## src/rtl/alu_sequencer_if.sv

```systemverilog
// alu_sequencer_if -- bundle of the ALU sequencer request/control signals.
//   start, opcode          : instruction request (driven by master)
//   rb_out .. hi_in        : datapath bus gates and register loads
//   add .. not_op          : one-hot ALU operation strobes
//   busy, done, illegal    : sequencer status
// Modports: master (requester side), slave (sequencer side).
interface alu_sequencer_if;
  logic       start;
  logic [4:0] opcode;
  logic       rb_out, rc_out, yin, zin, zlow_out, zhigh_out;
  logic       ra_in, lo_in, hi_in;
  logic       add, sub, mul, div, and_op, or_op, shr, shra, shl, ror, rol, neg, not_op;
  logic       busy, done, illegal;

  modport master (
    output start, opcode,
    input  rb_out, rc_out, yin, zin, zlow_out, zhigh_out, ra_in, lo_in, hi_in,
    input  add, sub, mul, div, and_op, or_op, shr, shra, shl, ror, rol, neg, not_op,
    input  busy, done, illegal
  );

  modport slave (
    input  start, opcode,
    output rb_out, rc_out, yin, zin, zlow_out, zhigh_out, ra_in, lo_in, hi_in,
    output add, sub, mul, div, and_op, or_op, shr, shra, shl, ror, rol, neg, not_op,
    output busy, done, illegal
  );
endinterface

```

## src/rtl/alu_sequencer.sv

```systemverilog
// alu_sequencer -- control-step sequencer for one ALU instruction.
//   clock : rising-edge clock
//   clear : asynchronous active-low reset
//   bus   : alu_sequencer_if.slave (start/opcode in; gates, loads, strobes,
//           busy/done/illegal out)
// Parameter EXEC_CYCLES (1-15): cycles spent in EXEC.
// Optional build macro ILLEGAL_TRAP_EN: an illegal opcode parks the
// sequencer in TRAP (busy+illegal) until clear; otherwise illegal pulses
// for one cycle and the sequencer stays idle.
module alu_sequencer #(
  parameter int unsigned EXEC_CYCLES = 1
) (
  input logic           clock,
  input logic           clear,
  alu_sequencer_if.slave bus
);

  typedef enum logic [2:0] {
    S_IDLE, S_T_Y, S_EXEC, S_WB_LO, S_WB_HI
`ifdef ILLEGAL_TRAP_EN
    , S_TRAP
`endif
  } state_t;

  // One-hot order: add sub mul div and or shr shra shl ror rol neg not
  function automatic logic [12:0] decode(input logic [4:0] op);
    case (op)
      5'b00011: decode = 13'd1 << 12;
      5'b00100: decode = 13'd1 << 11;
      5'b01111: decode = 13'd1 << 10;
      5'b10000: decode = 13'd1 << 9;
      5'b01010: decode = 13'd1 << 8;
      5'b01011: decode = 13'd1 << 7;
      5'b00101: decode = 13'd1 << 6;
      5'b00110: decode = 13'd1 << 5;
      5'b00111: decode = 13'd1 << 4;
      5'b01000: decode = 13'd1 << 3;
      5'b01001: decode = 13'd1 << 2;
      5'b10001: decode = 13'd1 << 1;
      5'b10010: decode = 13'd1;
      default:  decode = '0;
    endcase
  endfunction

  state_t      state, next_state;
  logic [3:0]  exec_cnt;
  logic [12:0] op_q;      // latched opcode, held in decoded one-hot form
  logic [12:0] in_dec;
  logic        done_q;
  logic        op_md, op_un;
  logic [12:0] strobe;
  logic        rb_out, rc_out, yin, zin, zlow_out, zhigh_out, ra_in, lo_in, hi_in;

  assign in_dec = decode(bus.opcode);
  assign op_md  = op_q[10] | op_q[9];
  assign op_un  = op_q[1]  | op_q[0];

  always_ff @(posedge clock or negedge clear) begin
    if (!clear) state <= S_IDLE;
    else        state <= next_state;
  end

  always_comb begin
    next_state = state;
    strobe     = '0;
    rb_out     = 1'b0;
    rc_out     = 1'b0;
    yin        = 1'b0;
    zin        = 1'b0;
    zlow_out   = 1'b0;
    zhigh_out  = 1'b0;
    ra_in      = 1'b0;
    lo_in      = 1'b0;
    hi_in      = 1'b0;
    case (state)
      S_IDLE: begin
        if (bus.start) begin
          if (in_dec == '0) begin
`ifdef ILLEGAL_TRAP_EN
            next_state = S_TRAP;
`else
            next_state = S_IDLE;
`endif
          end else if (in_dec[1] | in_dec[0]) begin
            next_state = S_EXEC;
          end else begin
            next_state = S_T_Y;
          end
        end
      end
      S_T_Y: begin
        rb_out     = 1'b1;
        yin        = 1'b1;
        next_state = S_EXEC;
      end
      S_EXEC: begin
        zin    = 1'b1;
        strobe = op_q;
        if (op_un) rb_out = 1'b1;
        else       rc_out = 1'b1;
        if (exec_cnt == 4'd0) next_state = S_WB_LO;
      end
      S_WB_LO: begin
        zlow_out = 1'b1;
        if (op_md) begin
          lo_in      = 1'b1;
          next_state = S_WB_HI;
        end else begin
          ra_in      = 1'b1;
          next_state = S_IDLE;
        end
      end
      S_WB_HI: begin
        zhigh_out  = 1'b1;
        hi_in      = 1'b1;
        next_state = S_IDLE;
      end
`ifdef ILLEGAL_TRAP_EN
      S_TRAP: next_state = S_TRAP;
`endif
      default: next_state = S_IDLE;
    endcase
  end

  // Counter is loaded with EXEC_CYCLES-1 on entry and counts down to zero,
  // holding there; EXEC exits when it reads zero.
  always_ff @(posedge clock or negedge clear) begin
    if (!clear) begin
      exec_cnt <= '0;
      op_q     <= '0;
      done_q   <= 1'b0;
    end else begin
      if (state != S_EXEC && next_state == S_EXEC)
        exec_cnt <= 4'(EXEC_CYCLES - 1);
      else if (state == S_EXEC && exec_cnt != 4'd0)
        exec_cnt <= exec_cnt - 4'd1;
      if (state == S_IDLE && bus.start)
        op_q <= in_dec;
      done_q <= (state == S_WB_LO && !op_md) || (state == S_WB_HI);
    end
  end

`ifdef ILLEGAL_TRAP_EN
  assign bus.illegal = (state == S_TRAP);
`else
  logic illegal_q;
  always_ff @(posedge clock or negedge clear) begin
    if (!clear) illegal_q <= 1'b0;
    else        illegal_q <= (state == S_IDLE) && bus.start && (in_dec == '0);
  end
  assign bus.illegal = illegal_q;
`endif

  assign bus.rb_out    = rb_out;
  assign bus.rc_out    = rc_out;
  assign bus.yin       = yin;
  assign bus.zin       = zin;
  assign bus.zlow_out  = zlow_out;
  assign bus.zhigh_out = zhigh_out;
  assign bus.ra_in     = ra_in;
  assign bus.lo_in     = lo_in;
  assign bus.hi_in     = hi_in;
  assign {bus.add, bus.sub, bus.mul, bus.div, bus.and_op, bus.or_op, bus.shr,
          bus.shra, bus.shl, bus.ror, bus.rol, bus.neg, bus.not_op} = strobe;
  assign bus.busy = (state != S_IDLE);
  assign bus.done = done_q;

endmodule

```

## src/flat_wrapper.sv

```systemverilog
// flat-port wrapper written by rule: the top's interface ports become plain ports
module alu_sequencer_flat 
#(
  parameter int unsigned EXEC_CYCLES = 1
)
  (clock, clear, bus_start, bus_opcode, bus_rb_out, bus_rc_out, bus_yin, bus_zin, bus_zlow_out, bus_zhigh_out, bus_ra_in, bus_lo_in, bus_hi_in, bus_add, bus_sub, bus_mul, bus_div, bus_and_op, bus_or_op, bus_shr, bus_shra, bus_shl, bus_ror, bus_rol, bus_neg, bus_not_op, bus_busy, bus_done, bus_illegal);
  alu_sequencer_if bus_i ();
  input logic clock;
  input logic clear;
  input wire logic [$bits(bus_i.start)-1:0] bus_start;
  input wire logic [$bits(bus_i.opcode)-1:0] bus_opcode;
  output wire logic [$bits(bus_i.rb_out)-1:0] bus_rb_out;
  output wire logic [$bits(bus_i.rc_out)-1:0] bus_rc_out;
  output wire logic [$bits(bus_i.yin)-1:0] bus_yin;
  output wire logic [$bits(bus_i.zin)-1:0] bus_zin;
  output wire logic [$bits(bus_i.zlow_out)-1:0] bus_zlow_out;
  output wire logic [$bits(bus_i.zhigh_out)-1:0] bus_zhigh_out;
  output wire logic [$bits(bus_i.ra_in)-1:0] bus_ra_in;
  output wire logic [$bits(bus_i.lo_in)-1:0] bus_lo_in;
  output wire logic [$bits(bus_i.hi_in)-1:0] bus_hi_in;
  output wire logic [$bits(bus_i.add)-1:0] bus_add;
  output wire logic [$bits(bus_i.sub)-1:0] bus_sub;
  output wire logic [$bits(bus_i.mul)-1:0] bus_mul;
  output wire logic [$bits(bus_i.div)-1:0] bus_div;
  output wire logic [$bits(bus_i.and_op)-1:0] bus_and_op;
  output wire logic [$bits(bus_i.or_op)-1:0] bus_or_op;
  output wire logic [$bits(bus_i.shr)-1:0] bus_shr;
  output wire logic [$bits(bus_i.shra)-1:0] bus_shra;
  output wire logic [$bits(bus_i.shl)-1:0] bus_shl;
  output wire logic [$bits(bus_i.ror)-1:0] bus_ror;
  output wire logic [$bits(bus_i.rol)-1:0] bus_rol;
  output wire logic [$bits(bus_i.neg)-1:0] bus_neg;
  output wire logic [$bits(bus_i.not_op)-1:0] bus_not_op;
  output wire logic [$bits(bus_i.busy)-1:0] bus_busy;
  output wire logic [$bits(bus_i.done)-1:0] bus_done;
  output wire logic [$bits(bus_i.illegal)-1:0] bus_illegal;
  assign bus_i.start = bus_start;
  assign bus_i.opcode = bus_opcode;
  assign bus_rb_out = bus_i.rb_out;
  assign bus_rc_out = bus_i.rc_out;
  assign bus_yin = bus_i.yin;
  assign bus_zin = bus_i.zin;
  assign bus_zlow_out = bus_i.zlow_out;
  assign bus_zhigh_out = bus_i.zhigh_out;
  assign bus_ra_in = bus_i.ra_in;
  assign bus_lo_in = bus_i.lo_in;
  assign bus_hi_in = bus_i.hi_in;
  assign bus_add = bus_i.add;
  assign bus_sub = bus_i.sub;
  assign bus_mul = bus_i.mul;
  assign bus_div = bus_i.div;
  assign bus_and_op = bus_i.and_op;
  assign bus_or_op = bus_i.or_op;
  assign bus_shr = bus_i.shr;
  assign bus_shra = bus_i.shra;
  assign bus_shl = bus_i.shl;
  assign bus_ror = bus_i.ror;
  assign bus_rol = bus_i.rol;
  assign bus_neg = bus_i.neg;
  assign bus_not_op = bus_i.not_op;
  assign bus_busy = bus_i.busy;
  assign bus_done = bus_i.done;
  assign bus_illegal = bus_i.illegal;
  alu_sequencer #(.EXEC_CYCLES(EXEC_CYCLES)) u_core (.clock(clock), .clear(clear), .bus(bus_i));
endmodule
```

## config.mk

```make
export PLATFORM = asap7
export DESIGN_NAME = alu_sequencer_flat
export DESIGN_NICKNAME = d
export VERILOG_FILES = /design/src/rtl/alu_sequencer_if.sv /design/src/rtl/alu_sequencer.sv /design/src/flat_wrapper.sv
export SDC_FILE = /design/constraint.sdc
export NUM_CORES = 1
export LEC_CHECK = 0
export BUFFER_PORTS_ARGS = -buffer_cell BUFx2_ASAP7_75t_R
export CORE_ASPECT_RATIO = 1.4
export CORE_UTILIZATION = 50
export CORNER = TC
export DETAILED_ROUTE_END_ITERATION = 10
export PLACE_DENSITY_LB_ADDON = 0.25
export SLEW_MARGIN = 20
export SYNTH_ARGS = -nofsm -noshare
export SYNTH_HDL_FRONTEND = slang
export SYNTH_SLANG_ARGS = --single-unit
```

## constraint.sdc

```tcl
# times in ps, capacitances in fF
create_clock -name clock -period 300 [get_ports clock]
set_input_delay 15 -clock clock [delete_from_list [all_inputs] [get_ports clock]]
set_output_delay 15 -clock clock [all_outputs]
set_load 1 [all_outputs]
```

==> results.py, run 1 <==
metrics = {
    "global_route": {
        "grt.total_usage_pct": 6.66,
        "grt_pass1_vias": 1260,
        "gr-total-overflow": 0,
        "grt_max_degree": 23,
        "grt_pass1_wl_um": 556,
    },
    "detailed_routing": {
        "drt_first_pass_iters": 2,
        "drt_iter0_markers": 8,
        "drc": 0,
        "num_vias": 1365,
        "avgViaCountPerCell": 5.76,
        "antenna_left": 0,
        "avgRoutedWirePerCell_um": 1.44,
        "wl_um": 341,
    },
    "sta": {
        "relSlewSlack_pct": 69.3,
        "rsz0062_at_grt": "no",
        "fin_crit_sh_pct": 93.8,
        "setup_viol": 0,
        "fin_worst_skew_ps": 4.44,
        "drv_slew": 0,
        "max_freq_ghz": 3.55,
        "hold_slack_ps": 1.79,
        "period_minus_slack_ps": 281,
        "hold_violations": 0,
        "tns_ps": 0,
        "worst_slew_pin_slew_ps": 98.2,
    },
    "logic_synthesis": {
        "synthesis.area_um2": 17.9,
        "netlist.top_cell.by_area": "DFFASRHQNx1",
        "yosysTopAreaCellShare_pct": 46.6,
        "ys.flop_type": "DFFASRHQNx1",
        "synth-async-reset-ratio_pct": 100,
        "syn_avg_cell_area_um2": 0.139,
        "yosys_warnings": 1,
        "ys_types": 23,
        "synth_top_cells_by_count": "DFFASRHQNx1 (22), NOR2x1 (15), INVx1 (13)",
        "synth_seq_area_share_pct": 46.6,
        "ys_ff_latch": 22,
        "syn_inst": 129,
        "yosysMostFrequentCell": "DFFASRHQNx1",
        "synth_area_leaders": "DFFASRHQNx1 (47%), NOR2x1 (7.3%), OAI21x1 (7.2%), NAND2x1 (4.4%), OR3x1 (4.4%)",
    },
    "setup_path": {
        "cp_data_arrival_time_ps": 266,
        "crit_path_start_kind": "register",
        "worst_setup_path_end_kind": "primary output",
        "critPathMaxFanout": 14,
        "cp.required_ps": 285,
        "critPathKind": "register to primary output",
    },
    "layout": {
        "fin_nets": 197,
        "areaGrowthSynthToFinish_pct": 28.1,
        "final_util_pct": 67.7,
        "num_antenna_cells": 0,
        "fill_cells": 189,
        "drive_gt1_share_pct": 30.5,
    },
    "floorplan": {
        "die-area_um2": 64.1,
        "core.rowCount": 25,
        "initial_core_util_pct": 52.8,
        "pin_count": 33,
        "chipWidth_um": 7.06,
        "die_h_um": 9.08,
        "fp.coreArea_um2": 33.9,
    },
    "clocking": {
        "path_clk_slew_ps": 35,
        "cts_hold_buf": 7,
        "ctsResizeCount": 0,
        "clock_sinks": 22,
        "cts_buffers": 3,
        "h-tree-depth": 1,
        "clk_path_buf_depth": 2,
        "cts_setup_buffers": 0,
        "insertion_delay_ps": 47,
        "cts_tree": "built",
        "cts_root_buf": "BUFx2",
    },
    "outcome": {
        "run_status": "complete, no violations",
    },
    "power_and_ir_drop": {
        "ir_drop_v": 0.00649,
        "power_density_mw_per_mm2": 11600,
        "p_leak_nw": 16.2,
    },
    "place": {
        "gp_congestion": 0.509,
        "io_buffers": 32,
        "dp_hpwl_um": 271,
    },
    "run": {
        "drv_cap": 0,
    },
    "min_path": {
        "hold_path_class": "input port to register",
    },
}
[final timing paths]
kind                                       from              end  slack (ps)  cells past startpoint
worst max-delay path            u_core.state[2]       bus_rc_out          19                      5
worst min-delay path              bus_opcode[3]   u_core.op_q[6]           2                      3
worst max register to register  u_core.state[2]  u_core.op_q[12]          45                      5
worst min register to register   u_core.op_q[2]   u_core.op_q[2]          56                      1
max in group asynchronous                 clear   u_core.op_q[2]         266                      3
min in group asynchronous                 clear  u_core.bus.done           6                      3
[registers in the layout, summed over array words and instances (netlist names)]
name,count
u_core.op_q,13
u_core.exec_cnt,4
u_core.state,3
u_core.bus.done,1
u_core.bus.illegal,1
[critical path, cell delays in order (launching register included)]
cell         delay [ps]
DFFASRHQNx1          78
INVx2                15
OR3x1                35
BUFx3                48
NOR2x1               20
BUFx2                23
[power breakdown]
group	internal, mW	switching [mW]	leakage (nW)
combinational	0.0539	0.0817	12.7
sequential	0.0800	0.0148	3.23
clock	0.0105	0.0243	0.205
total	0.144	0.121	16.2
[metrics by stage]
stage                     instances  total power, mW  setup slack (ps)  instance area (µm²)
after detailed placement        227            0.233              50.4                 22.2
after global placement          227            0.230              53.4                 22.2
final                           237            0.265              18.6                 22.9
after global routing            237            0.276              5.81                 22.9
after floorplan                 150            0.201              70.7                 18.8
after CTS                       237            0.267              16.5                 22.9
[cell type report]
class / instances / area [µm²] / share of cell area [%]
well taps: 50 / 1.46 / 6.36
flip-flops and latches: 22 / 8.34 / 36.4
multi-input cells: 83 / 8.11 / 35.3
inverters: 16 / 0.831 / 3.62
clock buffers: 3 / 0.219 / 0.954
tie cells: 22 / 0.962 / 4.20
repair buffers: 41 / 3.02 / 13.2
[metal layers]
layer	GRT usage (%)	routed length, µm	share of wire (%)	up-vias
M4	2.28	35	10	14
M2	13.8	118	35	733
M1	-	-	-	524
M3	14.1	177	52	94
M5	2.01	9	2.6	0
M7	0	0	0	-
M6	0	0	0	0
[kinds of logic after synthesis]
family | count (synthesis) | synth area share (%)
compound gates | 27 | 16.6
buf+inv | 23 | 7.90
flops | 22 | 46.6
other cells | 1 | 0.244
simple gates | 56 | 28.7
[layout by cell type, fill, tap and decap left out]
| master | instances |
|---|---|
| BUFx2 | 42 |
| OR4x1 | 4 |
| AOI21x1 | 4 |
| OR2x2 | 2 |
| OR3x1 | 9 |
| AND2x2 | 4 |
| OA21x2 | 2 |
| BUFx3 | 2 |
| DFFASRHQNx1 | 22 |
| AND5x1 | 1 |
| INVx1 | 13 |
| NAND2x1 | 9 |
| AND2x4 | 1 |
| AND3x1 | 8 |
| AO21x1 | 7 |
| NOR2x1 | 15 |
| TIEHIx1 | 22 |
| OAI22x1 | 2 |
| INVx8 | 1 |
| OAI21x1 | 11 |
| OA211x2 | 1 |
| INVx2 | 2 |
| OR5x1 | 3 |
No activity file was read; power rests on OpenSTA's default activity.
==> run 2: changes to the inputs <==
--- a/config.mk
+++ b/config.mk
@@ -10,6 +10,7 @@
 export CORE_UTILIZATION = 50
 export CORNER = TC
 export DETAILED_ROUTE_END_ITERATION = 10
+export GPL_TIMING_DRIVEN = 0
 export PLACE_DENSITY_LB_ADDON = 0.25
 export SLEW_MARGIN = 20
 export SYNTH_ARGS = -nofsm -noshare
==> run 2 against run 1 <==
  * Register-to-register slack improved by 2 ps
  * Largest power group unchanged
  * Combinational power increased by 4%
  * Core utilization grew 1.7 points
  * Maximum frequency rose by 5.9%
  * Critical path depth up 1
  * Highest routed layer unchanged
==> results.py, run 2 (synthesis gave the netlist of run 1 again) <==
metrics = {
    "place": {
        "dp_cells": 231,
        "place_area_um2": 22.5,
        "gp_congestion": 0.486,
        "dp_hpwl_um": 268,
        "io_buffers": 31,
    },
    "global_route": {
        "grt_max_degree": 23,
        "use_m4_pct": 2.02,
        "gr-total-overflow": 0,
        "grt_pass1_vias": 1269,
        "busiest_layer": "M2",
        "grt_pass1_wl_um": 555,
        "grt_use_m2_pct": 14.1,
        "use_m3_pct": 13.8,
        "grt.total_usage_pct": 6.73,
    },
    "sta": {
        "fin_worst_skew_ps": 3.66,
        "relSlewSlack_pct": 70.1,
        "rsz0062_at_grt": "no",
        "hold_violations": 0,
        "period_minus_slack_ps": 266,
        "tns_ps": 0,
        "worst_slew_pin_slew_ps": 95.8,
        "fin_crit_sh_pct": 88.5,
        "drv_slew": 0,
        "max_freq_ghz": 3.77,
        "setup_viol": 0,
    },
    "layout": {
        "num_antenna_cells": 0,
        "final_cell_mix": "BUFx2 (48), DFFASRHQNx1 (22), TIEHIx1 (22)",
        "final_cells": 243,
        "final_util_pct": 69.4,
        "areaGrowthSynthToFinish_pct": 31.4,
        "top_register": "u_core.op_q",
        "fin_area_um2": 23.5,
        "reg.largest.list": "u_core.op_q: 13 flops, u_core.exec_cnt: 4 flops, u_core.state: 3 flops",
        "fin_nets": 202,
        "layout_commonest_cell": "BUFx2",
        "largest_reg_flops": 13,
        "drive_gt1_share_pct": 32.6,
    },
    "setup_path": {
        "cp_cell_sequence": "INVx2 > OR3x1 > BUFx6f > INVx8 > AND2x2 > BUFx2",
        "critPathKind": "register to primary output",
        "crit_path_max_incr_delay_ps": 74,
        "reg2reg_depth": 7,
        "cp.required_ps": 285,
        "critPathMaxFanout": 15,
        "crit_path_start_kind": "register",
        "rr_endpoint": "u_core.exec_cnt[1]",
        "r2r_slack_ps": 46,
        "worstReg2RegStart": "u_core.state[2]",
        "worst_setup_path_end_kind": "primary output",
        "slowest_stage": "DFFASRHQNx1",
        "cp_data_arrival_time_ps": 251,
    },
    "power_and_ir_drop": {
        "p_leak_nw": 17.0,
        "total_power_uw": 283,
        "ir_drop_v": 0.00784,
        "power_density_mw_per_mm2": 12000,
    },
    "min_path": {
        "min_from": "bus_start",
        "hold_path_class": "input port to register",
        "hold_path_depth": 3,
        "hold_end": "u_core.op_q[11]",
    },
    "detailed_routing": {
        "antenna_left": 0,
        "avgViaCountPerCell": 5.63,
        "drc": 0,
        "avgRoutedWirePerCell_um": 1.36,
        "num_vias": 1368,
        "drt_first_pass_iters": 3,
        "drt_iter0_markers": 25,
        "wl_um": 330,
    },
    "floorplan": {
        "initial_core_util_pct": 52.8,
        "fp.coreArea_um2": 33.9,
        "die-area_um2": 64.1,
        "pin_count": 33,
        "core.rowCount": 25,
        "chipWidth_um": 7.06,
        "die_h_um": 9.08,
    },
    "clocking": {
        "clk_path_buf_depth": 2,
        "cts_setup_buffers": 0,
        "clock_sinks": 22,
        "cts_root_buf": "BUFx2",
        "insertion_delay_ps": 47,
        "path_clk_slew_ps": 36,
        "cts_buffers": 3,
        "h-tree-depth": 1,
        "cts_tree": "built",
    },
    "outcome": {
        "run_status": "complete, no violations",
    },
    "run": {
        "drv_cap": 0,
    },
}
==> run 2: how the worst max path moves through the flow <==
stage / startpoint / end / depth (start not counted)
6_report: u_core.state[0] / bus_shl / 6
5_1_grt: u_core.state[0] / bus_shl / 6
4_1_cts: u_core.state[0] / bus_div / 6
3_5_place_dp: u_core.state[2] / u_core.op_q[10] / 5
3_3_place_gp: u_core.state[2] / u_core.op_q[10] / 5
2_1_floorplan: u_core.state[2] / u_core.op_q[9] / 5
==> run 2: what timing repair did <==
item                                   CTS  global route
setup endpoints to repair                0             4
hold buffers                             9             0
gates resized for setup                  0             0
endpoints found under the hold margin   28             0
==> run 2: layout make-up <==
cell class | instances | area [µm²]
Buffer | 6 | 0.510
Clock buffer | 4 | 0.394
Fill cell | 192 | 10.4
Inverter | 16 | 0.831
Multi-Input combinational cell | 83 | 8.11
Sequential cell | 22 | 8.34
Tap cell | 50 | 1.46
Tie cell | 22 | 0.962
Timing Repair Buffer | 40 | 2.92
==> run 2: metrics by stage <==
step                worst slack [ps]  hold WS [ps]
floorplan                       70.7         -6.16
global placement                57.9          31.5
detailed placement              59.2          32.1
CTS                             9.57          1.41
global route                    24.4         0.621
finish                          34.4          2.23
==> run 2: routing by layer <==
metal  share of wire, %  wire (µm)
M6                    0          0
M5                  4.2         14
M4                  8.5         28
M2                   35        117
M7                    0          0
M3                   51        169
==> run 2: critical path: cells and delay by family, from the launching register on <==
| family | cells | cell delay [ps] |
|---|---|---|
| DFF | 1 | 74 |
| buffers and inverters | 4 | 74 |
| and+or+nand+nor | 2 | 52 |
==> run 2: power breakdown <==
part	switching [mW]	total, mW	leakage, nW	internal (mW)
Sequential	0.0149	0.0949	3.23	0.0800
Clock	0.0256	0.0471	0.443	0.0215
Combinational	0.0826	0.141	13.4	0.0585
Total	0.123	0.283	17.0	0.160
==> run 3: changes to the inputs <==
--- a/config.mk
+++ b/config.mk
@@ -6,12 +6,16 @@
 export NUM_CORES = 1
 export LEC_CHECK = 0
 export BUFFER_PORTS_ARGS = -buffer_cell BUFx2_ASAP7_75t_R
+export CELL_PAD_IN_SITES_DETAIL_PLACEMENT = 1
+export CELL_PAD_IN_SITES_GLOBAL_PLACEMENT = 2
 export CORE_ASPECT_RATIO = 1.4
-export CORE_UTILIZATION = 50
+export CORE_MARGIN = 3
+export CORE_UTILIZATION = 35
 export CORNER = TC
 export DETAILED_ROUTE_END_ITERATION = 10
 export GPL_TIMING_DRIVEN = 0
 export PLACE_DENSITY_LB_ADDON = 0.25
+export RECOVER_POWER = 25
 export SLEW_MARGIN = 20
 export SYNTH_ARGS = -nofsm -noshare
 export SYNTH_HDL_FRONTEND = slang
==> run 3 against run 2 <==
  * Sequential power about the same
  * Worst hold slack got worse by 0.82 ps
  * Design area increased by 0.93%
  * Clock-buffer cell count unchanged
  * Non-clock buffer count decreased by 1
  * Sequential share of layout area decreased by 0.33 points
  * Via count decreased by 3.2%
  * Power increased by 1.4%
  * Critical path type unchanged
  * Highest routed layer unchanged
==> results.py, run 3 (synthesis gave the netlist of run 1 again) <==
metrics = {
    "outcome": {
        "run_status": "complete, no violations",
    },
    "setup_path": {
        "worstReg2RegStart": "u_core.state[2]",
        "critPathKind": "register to primary output",
        "cp_data_arrival_time_ps": 251,
        "startpoint": "u_core.state[2]",
        "worst_setup_path_end_kind": "primary output",
        "critPathMaxFanout": 15,
        "crit_path_start_kind": "register",
        "cp.required_ps": 285,
    },
    "layout": {
        "final_cell_mix": "BUFx2 (47), DFFASRHQNx1 (22), TIEHIx1 (22)",
        "fin_nets": 201,
        "top_register": "u_core.op_q",
        "areaGrowthSynthToFinish_pct": 32.6,
        "largest_reg_flops": 13,
        "final_util_pct": 48.9,
        "num_antenna_cells": 0,
        "layout_commonest_cell": "BUFx2",
        "reg.largest.list": "u_core.op_q: 13 flops, u_core.exec_cnt: 4 flops, u_core.state: 3 flops",
        "drive_gt1_share_pct": 32.3,
    },
    "sta": {
        "fin_crit_sh_pct": 88.7,
        "max_freq_ghz": 3.76,
        "tns_ps": 0,
        "rsz0062_at_grt": "no",
        "worst_slew_pin_slew_ps": 99.9,
        "layout_setup_ws_ps": 33.9,
        "hold_violations": 0,
        "fin_worst_skew_ps": 4.04,
        "setup_viol": 0,
        "period_minus_slack_ps": 266,
        "relSlewSlack_pct": 68.8,
        "drv_slew": 0,
    },
    "floorplan": {
        "die_h_um": 14.5,
        "fp.coreArea_um2": 48.6,
        "chipWidth_um": 12.0,
        "initial_core_util_pct": 36.9,
        "pin_count": 33,
        "die-area_um2": 174,
        "core.rowCount": 30,
    },
    "power_and_ir_drop": {
        "total_power_uw": 287,
        "p_int_uw": 160,
        "switching_share_pct": 44.2,
        "power_density_mw_per_mm2": 12100,
        "pwr-share-seq_pct": 33.1,
        "power_switching_uw": 127,
        "combPwrFrac_pct": 50.1,
        "pwr-share-clk_pct": 16.8,
        "ir_drop_v": 0.00305,
        "p_leak_nw": 16.9,
    },
    "clocking": {
        "cts_buffers": 3,
        "clock_sinks": 22,
        "clk_path_buf_depth": 2,
        "ctsResizeCount": 0,
        "cts_tree": "built",
        "path_clk_slew_ps": 38,
        "h-tree-depth": 1,
        "cts_root_buf": "BUFx2",
        "insertion_delay_ps": 48,
    },
    "detailed_routing": {
        "antenna_left": 0,
        "wl_um": 450,
        "avgRoutedWirePerCell_um": 1.79,
        "drt_first_pass_iters": 2,
        "num_vias": 1324,
        "drc": 0,
        "drt_iter0_markers": 77,
        "avgViaCountPerCell": 5.25,
    },
    "global_route": {
        "gr-total-overflow": 0,
        "grt_pass1_wl_um": 715,
        "grt_max_degree": 23,
        "grt.total_usage_pct": 3.17,
        "grt_pass1_vias": 1357,
    },
    "place": {
        "gp_congestion": 0.491,
        "io_buffers": 31,
        "post-place-ws_ps": 54.0,
        "dp_hpwl_um": 379,
    },
    "min_path": {
        "min_from": "bus_opcode[3]",
        "hold_path_class": "input port to register",
    },
    "run": {
        "drv_cap": 0,
    },
}
-- run 3: power by group through the flow --
stage,combinational [mW],sequential (mW),clock (mW)
after floorplan,0.106,0.0956,0
after global placement,0.145,0.0970,0
after global routing,0.155,0.0965,0.0509
after CTS,0.150,0.0953,0.0487
after detailed placement,0.148,0.0977,0
final,0.144,0.0950,0.0482
-- run 3: timing repair --
item                                    4_1_cts  5_1_grt
endpoints found under the setup margin        0       10
setup buffers                                 0        0
hold endpoints to repair                     28        0
hold buffers                                  8        0
-- run 3: through the flow --
step | hold WS [ps] | instance area (µm²) | instances
after CTS | 1.01 | 23.8 | 253
final | 1.41 | 23.7 | 252
after floorplan | -6.16 | 18.8 | 150
after global routing | 1.43 | 23.7 | 252
after global placement | 31.7 | 22.8 | 241
after detailed placement | 34.0 | 22.8 | 241
-- run 3: routing by layer --
metal	vias up	track usage, %	wire [µm]
M1	533	-	-
M3	49	7.00	237
M2	724	6.06	166
M4	18	1.33	31
M7	-	0	0
M6	0	0	0
M5	0	0.826	15
-- run 3: area by class of cell --
type                    count  area, µm²
well taps                  60       1.75
plain buffers               6      0.510
inverters                  16      0.831
tie cells                  22      0.962
flip-flops and latches     22       8.34
repair buffers             39       2.84
multi-input cells          83       8.11
clock buffers               4      0.394
fillers                   357       24.8
-- run 3: worst max-delay path: stages, from the launching register on --
cell         delay [ps]
DFFASRHQNx1          77
INVx2                13
OR3x1                31
BUFx6f               29
INVx8                12
AND2x2               20
BUFx2                18
-- run 3: path summary, 6_finish.rpt --
path,endpoint,cells after the start,slack [ps]
min reg2reg,u_core.op_q[3],1,56
max in group asynchronous,u_core.op_q[3],3,268
max reg2reg,u_core.exec_cnt[1],7,46
max,bus_shl,6,34
min in group asynchronous,u_core.bus.done,3,2
min,u_core.op_q[6],3,1
